$ cat src/rtl/kbd_pkg.sv
// Shared definitions for the PS/2 set-2 keyboard event decoder:
// FSM state encoding and the scancodes the decoder treats specially.
package kbd_pkg;

   typedef enum logic [2:0] {
      S_IDLE    = 3'd0,
      S_EXT     = 3'd1,
      S_BRK     = 3'd2,
      S_EXT_BRK = 3'd3,
      S_OUT     = 3'd4
   } kbd_state_t;

   localparam logic [7:0] SC_NULL   = 8'h00;
   localparam logic [7:0] SC_E0     = 8'hE0;
   localparam logic [7:0] SC_F0     = 8'hF0;
   localparam logic [7:0] SC_LSHIFT = 8'h12;
   localparam logic [7:0] SC_RSHIFT = 8'h59;
   localparam logic [7:0] SC_CTRL   = 8'h14;
   localparam logic [7:0] SC_CAPS   = 8'h58;
   localparam logic [7:0] SC_SPACE  = 8'h29;
   localparam logic [7:0] SC_ENTER  = 8'h5A;
   localparam logic [7:0] SC_BKSP   = 8'h66;

endpackage

$ cat src/rtl/scancode_ascii_rom.sv
// Combinational set-2 scancode to ASCII lookup (non-extended make codes only).
module scancode_ascii_rom
   import kbd_pkg::*;
(
   input  logic [7:0] code,
   input  logic       shift,
   input  logic       caps,
   input  logic       ctrl,
   output logic [7:0] ascii
);

   logic [7:0] letter;

   always_comb begin
      letter = 8'h00;
      case (code)
         8'h1C: letter = 8'h61;  8'h32: letter = 8'h62;  8'h21: letter = 8'h63;
         8'h23: letter = 8'h64;  8'h24: letter = 8'h65;  8'h2B: letter = 8'h66;
         8'h34: letter = 8'h67;  8'h33: letter = 8'h68;  8'h43: letter = 8'h69;
         8'h3B: letter = 8'h6A;  8'h42: letter = 8'h6B;  8'h4B: letter = 8'h6C;
         8'h3A: letter = 8'h6D;  8'h31: letter = 8'h6E;  8'h44: letter = 8'h6F;
         8'h4D: letter = 8'h70;  8'h15: letter = 8'h71;  8'h2D: letter = 8'h72;
         8'h1B: letter = 8'h73;  8'h2C: letter = 8'h74;  8'h3C: letter = 8'h75;
         8'h2A: letter = 8'h76;  8'h1D: letter = 8'h77;  8'h22: letter = 8'h78;
         8'h35: letter = 8'h79;  8'h1A: letter = 8'h7A;
         default: letter = 8'h00;
      endcase
   end

   always_comb begin
      ascii = 8'h00;
      if (letter != 8'h00) begin
         // Control characters take priority over case selection.
         if (ctrl)              ascii = letter - 8'h60;
         else if (shift ^ caps) ascii = letter - 8'h20;
         else                   ascii = letter;
      end else begin
         case (code)
            8'h45: ascii = 8'h30;  8'h16: ascii = 8'h31;  8'h1E: ascii = 8'h32;
            8'h26: ascii = 8'h33;  8'h25: ascii = 8'h34;  8'h2E: ascii = 8'h35;
            8'h36: ascii = 8'h36;  8'h3D: ascii = 8'h37;  8'h3E: ascii = 8'h38;
            8'h46: ascii = 8'h39;
            SC_SPACE: ascii = 8'h20;
            SC_ENTER: ascii = 8'h0D;
            SC_BKSP:  ascii = 8'h08;
            default:  ascii = 8'h00;
         endcase
      end
   end

endmodule

$ cat src/rtl/kbd_event_decoder.sv
// Assembles PS/2 set-2 byte sequences (E0/F0 prefixes) into key events,
// tracking modifiers, a one-key typematic detector and a press counter.
module kbd_event_decoder
   import kbd_pkg::*;
(
   input  logic       clk,
   input  logic       rst,
   input  logic       in_valid,
   input  logic [7:0] in_data,
   output logic       in_ready,
   output logic       ev_valid,
   input  logic       ev_ready,
   output logic [7:0] ev_code,
   output logic       ev_ext,
   output logic       ev_press,
   output logic       ev_repeat,
   output logic [7:0] ev_ascii,
   output logic       shift,
   output logic       ctrl,
   output logic       caps,
   output logic [7:0] press_count
);

   kbd_state_t state_q, state_d;
   logic [7:0] code_q, code_d, ascii_q, ascii_d, count_q, count_d, held_code_q, held_code_d;
   logic       ext_q, ext_d, press_q, press_d, rep_q, rep_d;
   logic       held_vld_q, held_vld_d, held_ext_q, held_ext_d;
   logic       lshift_q, lshift_d, rshift_q, rshift_d, ctrl_q, ctrl_d, caps_q, caps_d;
   logic       pfx_ext, pfx_brk, is_make, is_rep;
   logic [7:0] rom_ascii;

   scancode_ascii_rom u_rom (
      .code  (in_data),
      .shift (lshift_q | rshift_q),
      .caps  (caps_q),
      .ctrl  (ctrl_q),
      .ascii (rom_ascii)
   );

   assign pfx_ext = (state_q == S_EXT) || (state_q == S_EXT_BRK);
   assign pfx_brk = (state_q == S_BRK) || (state_q == S_EXT_BRK);
   assign is_make = !pfx_brk;
   assign is_rep  = is_make && held_vld_q && (held_ext_q == pfx_ext) && (held_code_q == in_data);

   always_comb begin
      state_d     = state_q;
      code_d      = code_q;
      ascii_d     = ascii_q;
      ext_d       = ext_q;
      press_d     = press_q;
      rep_d       = rep_q;
      count_d     = count_q;
      held_vld_d  = held_vld_q;
      held_ext_d  = held_ext_q;
      held_code_d = held_code_q;
      lshift_d    = lshift_q;
      rshift_d    = rshift_q;
      ctrl_d      = ctrl_q;
      caps_d      = caps_q;
      if (state_q == S_OUT) begin
         if (ev_ready) state_d = S_IDLE;
      end else if (in_valid && in_data != SC_NULL) begin
         if (in_data == SC_E0) begin
            state_d = pfx_brk ? S_EXT_BRK : S_EXT;
         end else if (in_data == SC_F0) begin
            state_d = pfx_ext ? S_EXT_BRK : S_BRK;
         end else begin
            // Final byte: latch the event and apply all side effects on this edge.
            state_d = S_OUT;
            code_d  = in_data;
            ext_d   = pfx_ext;
            press_d = is_make;
            rep_d   = is_rep;
            ascii_d = (pfx_ext || pfx_brk) ? 8'h00 : rom_ascii;
            if (is_make) begin
               held_vld_d  = 1'b1;
               held_ext_d  = pfx_ext;
               held_code_d = in_data;
            end else if (held_vld_q && held_ext_q == pfx_ext && held_code_q == in_data) begin
               held_vld_d  = 1'b0;
            end
            if (is_make && !is_rep) count_d = count_q + 8'd1;
            if (!pfx_ext && in_data == SC_LSHIFT) lshift_d = is_make;
            if (!pfx_ext && in_data == SC_RSHIFT) rshift_d = is_make;
            if (in_data == SC_CTRL) ctrl_d = is_make;
            if (is_make && !is_rep && in_data == SC_CAPS) caps_d = !caps_q;
         end
      end
   end

   always_ff @(posedge clk) begin
      if (!rst) begin
         state_q     <= S_IDLE;
         code_q      <= 8'h00;
         ascii_q     <= 8'h00;
         ext_q       <= 1'b0;
         press_q     <= 1'b0;
         rep_q       <= 1'b0;
         count_q     <= 8'h00;
         held_vld_q  <= 1'b0;
         held_ext_q  <= 1'b0;
         held_code_q <= 8'h00;
         lshift_q    <= 1'b0;
         rshift_q    <= 1'b0;
         ctrl_q      <= 1'b0;
         caps_q      <= 1'b0;
      end else begin
         state_q     <= state_d;
         code_q      <= code_d;
         ascii_q     <= ascii_d;
         ext_q       <= ext_d;
         press_q     <= press_d;
         rep_q       <= rep_d;
         count_q     <= count_d;
         held_vld_q  <= held_vld_d;
         held_ext_q  <= held_ext_d;
         held_code_q <= held_code_d;
         lshift_q    <= lshift_d;
         rshift_q    <= rshift_d;
         ctrl_q      <= ctrl_d;
         caps_q      <= caps_d;
      end
   end

   assign in_ready    = (state_q != S_OUT);
   assign ev_valid    = (state_q == S_OUT);
   assign ev_code     = code_q;
   assign ev_ext      = ext_q;
   assign ev_press    = press_q;
   assign ev_repeat   = rep_q;
   assign ev_ascii    = ascii_q;
   assign shift       = lshift_q | rshift_q;
   assign ctrl        = ctrl_q;
   assign caps        = caps_q;
   assign press_count = count_q;

endmodule

$ cat config.mk
export PLATFORM = asap7
export DESIGN_NAME = kbd_event_decoder
export DESIGN_NICKNAME = d
export VERILOG_FILES = /design/src/rtl/kbd_pkg.sv /design/src/rtl/scancode_ascii_rom.sv /design/src/rtl/kbd_event_decoder.sv
export SDC_FILE = /design/constraint.sdc
export NUM_CORES = 1
export LEC_CHECK = 0
export BUFFER_PORTS_ARGS = -buffer_cell BUFx4_ASAP7_75t_R
export CELL_PAD_IN_SITES_DETAIL_PLACEMENT = 0
export CELL_PAD_IN_SITES_GLOBAL_PLACEMENT = 1
export CORE_AREA = 3 3 13.6 13.8
export CORNER = WC
export DETAILED_ROUTE_END_ITERATION = 10
export DIE_AREA = 0 0 16.6 16.8
export PLACE_DENSITY = 0.75
export SYNTH_ARGS = -nofsm -noshare
export SYNTH_HDL_FRONTEND = slang
export SYNTH_HIERARCHICAL = 1
export SYNTH_MINIMUM_KEEP_SIZE = 0
export SYNTH_SLANG_ARGS = --single-unit
$ cat constraint.sdc
# times in ps, capacitances in fF
create_clock -name clk -period 520 [get_ports clk]
set_clock_uncertainty 5 [all_clocks]
set_input_delay 130 -clock clk [delete_from_list [all_inputs] [get_ports clk]]
set_output_delay 130 -clock clk [all_outputs]
set_load 1 [all_outputs]
Yosys cells after proc, flatten, opt, wreduce, memory -nomap -nowiden:

Memories as Yosys holds them, arrays and structs flattened.
Index checks and enable logic that the tools add are counted.

* bits in registers: 44
* memories: 1
* input port bits: 12
* ROM bits: 896

* equal/unequal tests: 28
* reductions and logical operators: 29
* $add $sub $neg: 3
* bitwise gates (word level): 6
* mux-type cells: 15

Memory list
* (no name shown): depth 128, width 7, rd ports 1, clocked after memory_dff 0, write ports 0, line scancode_ascii_rom.sv:16 `case (code)`

Operators with widths (count)
* $pmux 6 s13: 1
* $eq 8x6->1 const B: 7
* $eq 8x7->1 const B: 6
* $mux 8: 5
* $reduce_and 5->1: 7
* $eq 8x5->1 const B: 4
* $eq 8x8->1 const B: 2
* $reduce_bool 8->1: 2
* $mux 3: 5
* $logic_and 1x1->1: 10
* $add 8x1->8 const B: 1
* $eq 8x8->1: 1
* $sub 8x6->8 const B: 1
* $sub 8x7->8 const B: 1
* $eq 3x2->1 const B: 2
* $logic_not 1->1: 4
* $ne 2x1->1 const B: 2
* $not 1->1: 4
* $reduce_and 4->1: 1
* $eq 3x1->1 const B: 1
* $eq 3x3->1 const B: 1
* $logic_or 1x1->1: 3
* $mux 1: 3
* $ne 3x3->1 const B: 1
* other kinds (6): 6

Logic depth before layout (Yosys ltp):

Gate-level depths: netlist of run 1.

* word-level depth: 10
* mapped depth: 10
* mapped depth without buffers: 7

Hierarchy:

The synthesis of run 1 kept the hierarchy.

By module, submodules not included
* kbd_event_decoder: area each 33.753 µm², seq. area each 12.830 µm², instances 1, cells each 272
* scancode_ascii_rom: area each 11.197 µm², seq. area each 0.000 µm², instances 1, cells each 115

Worst setup path after synthesis of run 1:

OpenSTA, ideal clock, no wires.

* path type: input to register
* start point: input port in_data[4]
* end point: register held_code_q[5]
* arrival time: 483.1 ps
* cell stages on the path: 8
* setup time: 27.3 ps
* slack: 4.6 ps
* buffers on the path: 3
* cells stage by stage: BUFx6f OR4x1 OAI21x1 AOI211x1 NAND2x2 BUFx6f OA211x2 BUFx3

* longest elaborated chain between the ends: 3

Ends and longest elaborated chain
* start, declared: line kbd_event_decoder.sv:9 `input logic [7:0] in_data,`
* $eq 8x8->1, or another cell as far along: line kbd_event_decoder.sv:65 `end else if (in_data == SC_F0) begin`
* $not 1->1 (no line) / $logic_and 1x1->1 (equally long branches)
* $reduce_and 5->1 (no line) (*)
* end signal, assigned: line kbd_event_decoder.sv:117 `held_code_q <= held_code_d;`
* end, declared: line kbd_event_decoder.sv:25 `logic [7:0] code_q, code_d, ascii_q, ascii_d, count_q, count_d, held_code_q, held_code_d;`

Every way passes the cells marked *; elsewhere a longest branch is shown, timed or not.
A chain may end at the register's enable or synchronous reset.

Worst setup path in the final report of run 1:

* start point: register state_q[2]
* end point: output port in_ready

* longest elaborated chain between the ends: 1

Ends and longest elaborated chain
* start, declared: line kbd_event_decoder.sv:24 `kbd_state_t state_q, state_d;`
* start signal, assigned: line kbd_event_decoder.sv:108 `state_q <= state_d;`
* $ne 3x3->1: line kbd_event_decoder.sv:125 `assign in_ready = (state_q != S_OUT);`
* end, declared: line kbd_event_decoder.sv:10 `output logic in_ready,`

Every way passes these cells.

==> results.ini, run 1 <==
[synthesis]
synthCells = 387
yosys-top-cells-area = DFFHQNx1 (29%), OA211x2 (7.3%), BUFx2 (6.0%), NAND2x1 (5.8%), INVx1 (4.8%)
syn_nets = 399
async_flop_share = 0
yosysWarningCount = 33
yosysSeqAreaShare = 0.285
syn-cell-area_um2 = 45.0
synthDistinctLibCells = 39
synthesis.area_per_instance_um2 = 0.116
ys_ff_latch = 44
synth_top_area_frac = 0.285
yosysTopAreaCell = DFFHQNx1
dominantRegCellSynth = DFFHQNx1

[setup_path]
critPathMaxStageDelay_ps = 94
cp_max_fo = 5
critPathSlowestCell = DFFHQNx1
crit_buf_inv = 4
worst_ep_arrival_time_ps = 356
cp.required_ps = 385
cp_top_family = buffers and inverters
r2r-start = held_code_q[5]
crit_path_start_kind = flop
crit_start = state_q[2]
crit_chain = INVx1, AND3x1, BUFx2, INVx1, BUFx4
path_class = reg2out
cp-end-kind = output pin
crit_top_cell = INVx1

[hold_path]
min_from = ev_ready
hold_class = in2reg

[floorplanning]
pin_count = 44
dieHeight_um = 16.8
initial_core_util = 0.405
rows = 39
core_um2 = 111
die_width_um = 16.6
fp.dieArea_um2 = 279

[placed_design]
dp_hpwl_um = 801
portBuffers = 43
pre_cts_slack_ps = -10.8
gp_congestion = 0.582
dp.cells = 497
placed_area_um2 = 50.4

[sta]
rsz0062_at_grt = false
worst-slew-pin-transition_ps = 116
final.min_clock_period_ps = 491
hold-worst-slack_ps = 77.2
setup_slack_ps = 29.3
hold_viol_final = 0
slew_viol_final = 0
setup_viol = 0
period_share = 0.944
fmax_ghz = 2.04
slew_headroom = 0.638

[clock_tree]
holdBufCountCts = 0
htree_levels = 2
numCtsBuffers = 5
cts_setup_buffers = 1
path_clk_slew_ps = 67
clock_latency_ps = 85
root_buffer = BUFx2
clock_path_buffers = 2
cts.sinks = 44
cts_tree = built
cts_resized = 0

[grt]
grt_pass1_wl_mm = 1.56
grt_pass1_vias = 3110
grt_max_degree = 47
track_usage = 0.0424
overflow = 0

[outcome]
outcome = completed

[pwr]
p_total_w = 0.000170
powerDensity_nw_per_um2 = 3330
ir_worst_vdd_mv = 1.47
power_leakage_nw = 680

[routing]
drtPass1Iterations = 4
drtAntennaViolNets = 0
wl_per_cell_um = 1.99
routed_wl_mm = 1.01
dr_total_vias = 3409
avgViaCountPerCell = 6.74
first_iter_violations = 134
drc = 0

[cells_and_area]
fillers = 601
fin_nets = 439
antenna_cells = 0
layout-drive-gt1-share = 0.432
fin_cells = 506
finalInstanceArea_um2 = 51.1
syn2layout_area_growth_pct = 13.7

[run]
cap_violations = 0

[layout by cell type, fill, tap and decap left out, drive strengths merged]
| master | instances |
|---|---|
| NAND2 | 31 |
| AO32 | 17 |
| AND4 | 14 |
| AND3 | 17 |
| AND2 | 20 |
| OAI21 | 8 |
| NOR2 | 6 |
| OA211 | 28 |
| AO21 | 16 |
| AO33 | 1 |
| AO22 | 8 |
| AOI211 | 3 |
| INV | 53 |
| XNOR2 | 9 |
| AND5 | 1 |
| AO211 | 1 |
| AOI21 | 2 |
| AO221 | 3 |
| DFFHQN | 44 |
| OR4 | 8 |
| TIELO | 1 |
| OR5 | 4 |
| OR2 | 7 |
| OA22 | 1 |
| XOR2 | 3 |
| BUF | 99 |
| OR3 | 13 |
| NOR3 | 1 |
| OA21 | 9 |
[logic make-up after synthesis]
| group | synth area share |
|---|---|
| other cells | 0.000973 |
| buf+inv | 0.164 |
| flops | 0.285 |
| xor+xnor | 0.0438 |
| compound gates | 0.251 |
| simple gates | 0.255 |
[state kept, by name, indices dropped and copies added, names as in the netlist, 3 cells and up]
signal       cells
ev_ascii         8
ev_code          8
held_code_q      8
press_count      8
state_q          3
[path summary, 6_finish.rpt]
check | to | slack [ps] | depth (start not counted)
hold reg to reg | press_count[5] | 82 | 1
hold / removal | state_q[2] | 77 | 3
setup reg to reg | held_vld_q | 59 | 6
setup / recovery | in_ready | 29 | 5
[worst min-delay path, stage by stage]
cell	delay, ps
BUFx4	28
NAND2x1	15
AND4x1	25
[power breakdown]
| part | internal (W) | switching, W | total (W) | leakage, nW |
|---|---|---|---|---|
| clock | 0.0000117 | 0.0000266 | 0.0000384 | 8.37 |
| sequential | 0.0000834 | 0.00000235 | 0.0000859 | 118 |
| combinational | 0.0000238 | 0.0000216 | 0.0000459 | 554 |
| total | 0.000119 | 0.0000506 | 0.000170 | 680 |
[metrics by stage]
step | setup TNS (ps) | util
after floorplan | 0 | -
after global placement | -32.9 | 0.455
after detailed placement | -66.2 | 0.455
after CTS | 0 | 0.461
after global routing | 0 | 0.461
final | 0 | 0.461
[metal layers]
metal  GRT usage  wire, µm
M6             0         0
M4        0.0131       101
M2         0.104       431
M5       0.00964        22
M7             0         0
M3        0.0782       453
[area by class of cell]
class	count	area (µm²)	area share
well taps	78	2.27	0.0445
flip-flops and latches	44	12.8	0.251
clock inverters	1	0.102	0.00200
tie cells	1	0.0437	0.000856
repair buffers	92	8.31	0.163
clock buffers	7	0.510	0.00998
multi-input cells	231	24.7	0.483
inverters	52	2.35	0.0459
[Yosys cell counts, types with 2 or more instances]
cell	count
AO21x1	16
DFFHQNx1	44
AOI211x1	3
NOR2x1	6
AND2x2	20
AO221x1	2
OR2x2	7
OR4x1	7
OR5x1	4
OA211x2	28
XNOR2x2	6
XNOR2x1	3
OA21x2	9
BUFx6f	7
AND3x1	16
AND4x1	13
XOR2x2	3
BUFx2	37
OAI21x1	8
NAND2x1	30
AO32x1	17
AOI21x1	2
INVx1	49
AO22x1	8
OR3x1	13
INVx2	2
BUFx3	15
No activity file was read; power rests on OpenSTA's default activity.
==> run 2, diff against run 1 <==
==> constraint.sdc (replaced) <==
# times in ps, capacitances in fF
create_clock -name clk -period 520 [get_ports clk]
set_clock_uncertainty 5 [all_clocks]
set_input_delay 78 -clock clk [delete_from_list [all_inputs] [get_ports clk]]
set_output_delay 78 -clock clk [all_outputs]
set_load 1 [all_outputs]
==> results.ini, run 2 (synthesized netlist as in run 1, its figures left out) <==
[cells_and_area]
final_common_cell = INVx1
syn2layout_area_growth_pct = 9.15
fin_nets = 410  ; -6.6%
antenna_cells = 0  ; unchanged
final_core_util = 0.442  ; -0.0185
fillers = 592  ; -1.5%
most-common-layout-cells = INVx1 (49), DFFHQNx1 (44), BUFx4 (43), NAND2x1 (30), OA211x2 (28)
layout-drive-gt1-share = 0.391  ; -0.0413
multi_input_area_um2 = 24.7  ; unchanged
regArea_um2 = 12.8  ; unchanged

[setup_path]
endpoint = press_count[1]
rr_worst_depth = 7  ; +1
r2r-start = held_code_q[5]
cp-end-kind = flop
cp_max_fo = 10  ; +5
crit_start = held_code_q[5]
r2r-end = press_count[1]
worst_ep_arrival_time_ps = 555  ; +199 ps
path_class = reg2reg
crit_path_start_kind = flop
rrSetupSlack_ps = 43  ; -15 ps
cp.required_ps = 598  ; +213 ps

[floorplanning]
die_width_um = 16.6  ; unchanged
core_um2 = 111  ; unchanged
initial_core_util = 0.405  ; unchanged
dieHeight_um = 16.8  ; unchanged
fp.dieArea_um2 = 279  ; unchanged
pin_count = 44  ; unchanged
rows = 39  ; unchanged

[sta]
final.min_clock_period_ps = 477  ; -13.9 ps
hold-worst-slack_ps = 25.7  ; -51.4 ps
setup_tns_ps = 0  ; unchanged
slew_headroom = 0.585  ; -0.0538
fmax_ghz = 2.10  ; +2.9%
worst-slew-pin-transition_ps = 133  ; +17.2 ps
setup_viol = 0  ; unchanged
rsz0062_at_grt = false
hold_viol_final = 0  ; unchanged
slew_viol_final = 0  ; unchanged
period_share = 0.917  ; -0.0267

[clock_tree]
cts_tree = built
cts_resized = 0  ; unchanged
root_buffer = BUFx2
cts_setup_buffers = 0  ; -1
cts.sinks = 44  ; unchanged
clock_latency_ps = 84  ; about the same
path_clk_slew_ps = 63  ; -3 ps
holdBufCountCts = 0  ; unchanged
clock_path_buffers = 2  ; unchanged
htree_levels = 2  ; unchanged
numCtsBuffers = 5  ; unchanged

[pwr]
powerDensity_nw_per_um2 = 3700  ; +11%
ir_worst_vdd_mv = 1.84  ; +25%
power_leakage_nw = 640  ; -5.9%

[outcome]
outcome = completed

[routing]
wl_m3_um = 439  ; -3.1%
drtAntennaViolNets = 0  ; unchanged
drtPass1Iterations = 4  ; unchanged
avgViaCountPerCell = 7.02  ; +4.2%
routed-wl-m4_um = 88  ; -13%
dr_total_vias = 3347  ; -1.8%
routed_wl_um = 982  ; -2.7%
drc = 0  ; unchanged
first_iter_violations = 98  ; -27%
wl_per_cell_um = 2.06  ; +3.2%
wl_m2_um = 434  ; +0.70%

[placed_design]
dp_hpwl_um = 767  ; -4.3%
portBuffers = 43  ; unchanged
gp_congestion = 0.558  ; -4.2%

[grt]
track_usage = 0.0418  ; -0.000603
grt_max_degree = 47  ; unchanged
use_m3 = 0.0748  ; -0.00339
grt_pass1_wl_mm = 1.55  ; -0.90%
grt_pass1_vias = 2943  ; -5.4%
busiest_layer = M2
use_m2 = 0.105  ; +0.000457
overflow = 0  ; unchanged
use_m4 = 0.0139  ; +0.000828

[hold_path]
hold_class = in2reg
min_from = ev_ready

[run]
cap_violations = 0  ; unchanged

## run 2: cell count changes in the layout (fill, tap and decap cells not counted), sizes merged
cell  delta
INV      -1
BUF     -28
## run 2: area by class of cell
| type | count | share of cell area |
|---|---|---|
| timing repair buffer | 63 | 0.120 |
| clock buffer | 8 | 0.0202 |
| tie | 1 | 0.000892 |
| sequential | 44 | 0.262 |
| multi-input combinational | 231 | 0.503 |
| inverter | 52 | 0.0478 |
| tap | 78 | 0.0464 |
## run 2: through the flow
step | cells | instance area [µm²] | total power [W] | worst slack, ps
5_1_grt | 477 | 49.1 | 0.000187 | 25.0
3_5_place_dp | 469 | 48.1 | 0.000132 | 18.5
4_1_cts | 477 | 49.1 | 0.000182 | 44.5
6_report | 477 | 49.1 | 0.000181 | 43.2
3_3_place_gp | 469 | 48.1 | 0.000132 | 20.0
2_1_floorplan | 387 | 45.0 | 0.000126 | 56.1
## run 2: worst min path at each step
stage	endpoint	cells past startpoint
after floorplan	press_count[5]	1
after global placement	press_count[5]	1
after detailed placement	press_count[5]	1
after CTS	state_q[2]	3
after global routing	state_q[2]	3
final	state_q[2]	3
## run 2: layer usage
metal | part of all wire | vias to the layer above
M1 | - | 1334
M2 | 0.44 | 1803
M3 | 0.45 | 185
M4 | 0.090 | 25
M5 | 0.020 | 0
M6 | 0 | 0
M7 | 0 | -
## run 2: report_power, final
part / leakage (nW) / internal, W / total, W / switching, W
Clock: 17.4 / 0.0000270 / 0.0000526 / 0.0000256
Combinational: 505 / 0.0000214 / 0.0000429 / 0.0000210
Sequential: 118 / 0.0000834 / 0.0000858 / 0.00000231
## run 2: worst max-delay path, cell delays in order (launching register included)
cell      delay (ps)
DFFHQNx1         104
XNOR2x1           40
OR5x1             75
OR4x1             79
NOR3x2            49
BUFx3             52
OAI21x1           15
OA211x2           56
==> run 3, diff against run 2 <==
--- a/config.mk
+++ b/config.mk
@@ -15,2 +15,4 @@
 export PLACE_DENSITY = 0.75
+export RECOVER_POWER = 25
+export SLEW_MARGIN = 20
 export SYNTH_ARGS = -nofsm -noshare
==> constraint.sdc (replaced) <==
# times in ps, capacitances in fF
create_clock -name clk -period 520 [get_ports clk]
set_clock_uncertainty 5 [all_clocks]
set_input_delay 104 -clock clk [delete_from_list [all_inputs] [get_ports clk]]
set_output_delay 104 -clock clk [all_outputs]
set_load 1 [all_outputs]
==> results.ini, run 3 (synthesized netlist as in run 1, its figures left out) <==
[grt]
grt_pass1_wl_mm = 1.54  ; -0.58%
grt_pass1_vias = 2984  ; +1.4%
grt_max_degree = 47  ; unchanged
track_usage = 0.0415  ; -0.000379
overflow = 0  ; unchanged

[routing]
routed-wl-m4_um = 95  ; +8.0%
drtAntennaViolNets = 0  ; unchanged
wl_per_cell_um = 2.04  ; -0.83%
first_iter_violations = 104  ; +6.1%
avgViaCountPerCell = 6.96  ; -0.74%
drc = 0  ; unchanged
wl_m2_um = 436  ; +0.46%
wl_m3_um = 427  ; -2.7%
routed_wl_um = 982  ; unchanged
dr_total_vias = 3350  ; +0.090%
drtPass1Iterations = 5  ; +1

[clock_tree]
clock_path_buffers = 2  ; unchanged
cts_resized = 0  ; unchanged
holdBufCountCts = 0  ; unchanged
numCtsBuffers = 5  ; unchanged
cts_setup_buffers = 0  ; unchanged
cts.sinks = 44  ; unchanged
cts_tree = built
htree_levels = 2  ; unchanged
clock_latency_ps = 83  ; about the same
path_clk_slew_ps = 62  ; about the same
root_buffer = BUFx2

[hold_path]
min_to = state_q[2]
hold_class = in2reg
holdPathStages = 3  ; unchanged
min_from = ev_ready

[floorplanning]
rows = 39  ; unchanged
dieHeight_um = 16.8  ; unchanged
fp.dieArea_um2 = 279  ; unchanged
core_um2 = 111  ; unchanged
pin_count = 44  ; unchanged
die_width_um = 16.6  ; unchanged
initial_core_util = 0.405  ; unchanged

[pwr]
powerDensity_nw_per_um2 = 3310  ; -10%
p_total_w = 0.000163  ; -10%
power_leakage_nw = 642  ; +0.26%
ir_worst_vdd_mv = 1.41  ; -23%

[cells_and_area]
fillers = 601  ; +1.5%
regArea_um2 = 12.8  ; unchanged
most-common-layout-cells = INVx1 (49), DFFHQNx1 (44), BUFx4 (43), NAND2x1 (30), OA211x2 (28)
final_common_cell = INVx1
finalInstanceArea_um2 = 49.1  ; about the same
layout-drive-gt1-share = 0.397  ; +0.00604
syn2layout_area_growth_pct = 9.24  ; about the same
multi_input_area_um2 = 24.7  ; unchanged
fin_nets = 416  ; +1.5%
fin_cells = 481  ; +0.84%
antenna_cells = 0  ; unchanged

[setup_path]
crit_path_start_kind = flop
worst_ep_arrival_time_ps = 367  ; -188 ps
r2r-end = press_count[1]
cp.required_ps = 411  ; -187 ps
cp_max_fo = 4  ; -6
rr_worst_depth = 7  ; unchanged
r2r-start = held_code_q[5]
path_class = reg2out
cp-end-kind = output pin
rrSetupSlack_ps = 50  ; +7 ps

[placed_design]
dp.cells = 472  ; +0.64%
portBuffers = 43  ; unchanged
dp_hpwl_um = 760  ; -0.85%
pre_cts_slack_ps = 4.03  ; -14.4 ps
gp_congestion = 0.577  ; +3.4%
placed_area_um2 = 48.4  ; +0.79%

[run]
cap_violations = 0  ; unchanged

[sta]
slew_viol_final = 0  ; unchanged
worst-slew-pin-transition_ps = 118  ; -14.5 ps
setup_tns_ps = 0  ; unchanged
hold_viol_final = 0  ; unchanged
setup_slack_ps = 43.8  ; +0.605 ps
slew_headroom = 0.630  ; +0.0452
period_share = 0.916  ; -0.00116
fmax_ghz = 2.10  ; +0.13%
setup_viol = 0  ; unchanged
rsz0062_at_grt = false
final.min_clock_period_ps = 476  ; -0.605 ps

[outcome]
outcome = completed

==> run 3: cell types whose count changed in the layout (fill, tap and decap cells not counted) <==
| cell | delta |
|---|---|
| BUFx24 | -1 |
| BUFx6f | +2 |
| INVx3 | +1 |
| BUFx2 | +2 |
| BUFx3 | +1 |
| BUFx4f | -1 |
==> run 3: area by class of cell <==
cell class / instances / share of cell area
Clock buffer: 5 / 0.00742
Clock inverter: 1 / 0.00148
Sequential cell: 44 / 0.261
Tie cell: 1 / 0.000891
Timing Repair Buffer: 69 / 0.132
Tap cell: 78 / 0.0463
Multi-Input combinational cell: 231 / 0.503
Inverter: 52 / 0.0478
==> run 3: how the worst max path moves through the flow <==
stage	start	endpoint	slack, ps	cells after the start
finish	state_q[2]	in_ready	44	5
global route	state_q[2]	in_ready	22	5
CTS	state_q[2]	in_ready	19	5
detailed placement	in_data[5]	press_count[1]	4	8
global placement	in_data[5]	press_count[1]	7	8
floorplan	in_data[4]	held_code_q[5]	31	8
==> run 3: where the power goes <==
| part | internal (W) | switching, W |
|---|---|---|
| Combinational | 0.0000222 | 0.0000211 |
| Clock | 0.00000845 | 0.0000245 |
| Sequential | 0.0000834 | 0.00000237 |
==> run 3: critical path, stage by stage, from the launching register on <==
cell and delay, ps:
DFFHQNx1 104, INVx1 20, AND3x1 58, BUFx2 47, INVx1 14, BUFx4 40
==> run 3: metrics by stage <==
| stage | utilization | hold slack [ps] |
|---|---|---|
| 6_report | 0.443 | 52.7 |
| 5_1_grt | 0.443 | 45.2 |
| 4_1_cts | 0.441 | 50.8 |
| 3_5_place_dp | 0.437 | 84.0 |
| 3_3_place_gp | 0.437 | 83.6 |
| 2_1_floorplan | - | 78.2 |
==> run 3: metal layers <==
metal | GRT usage | part of all wire | vias to the layer above
M1 | - | - | 1346
M2 | 0.104 | 0.44 | 1799
M3 | 0.0725 | 0.43 | 183
M4 | 0.0152 | 0.097 | 22
M5 | 0.0101 | 0.022 | 0
M6 | 0 | 0 | 0
M7 | 0 | 0 | -
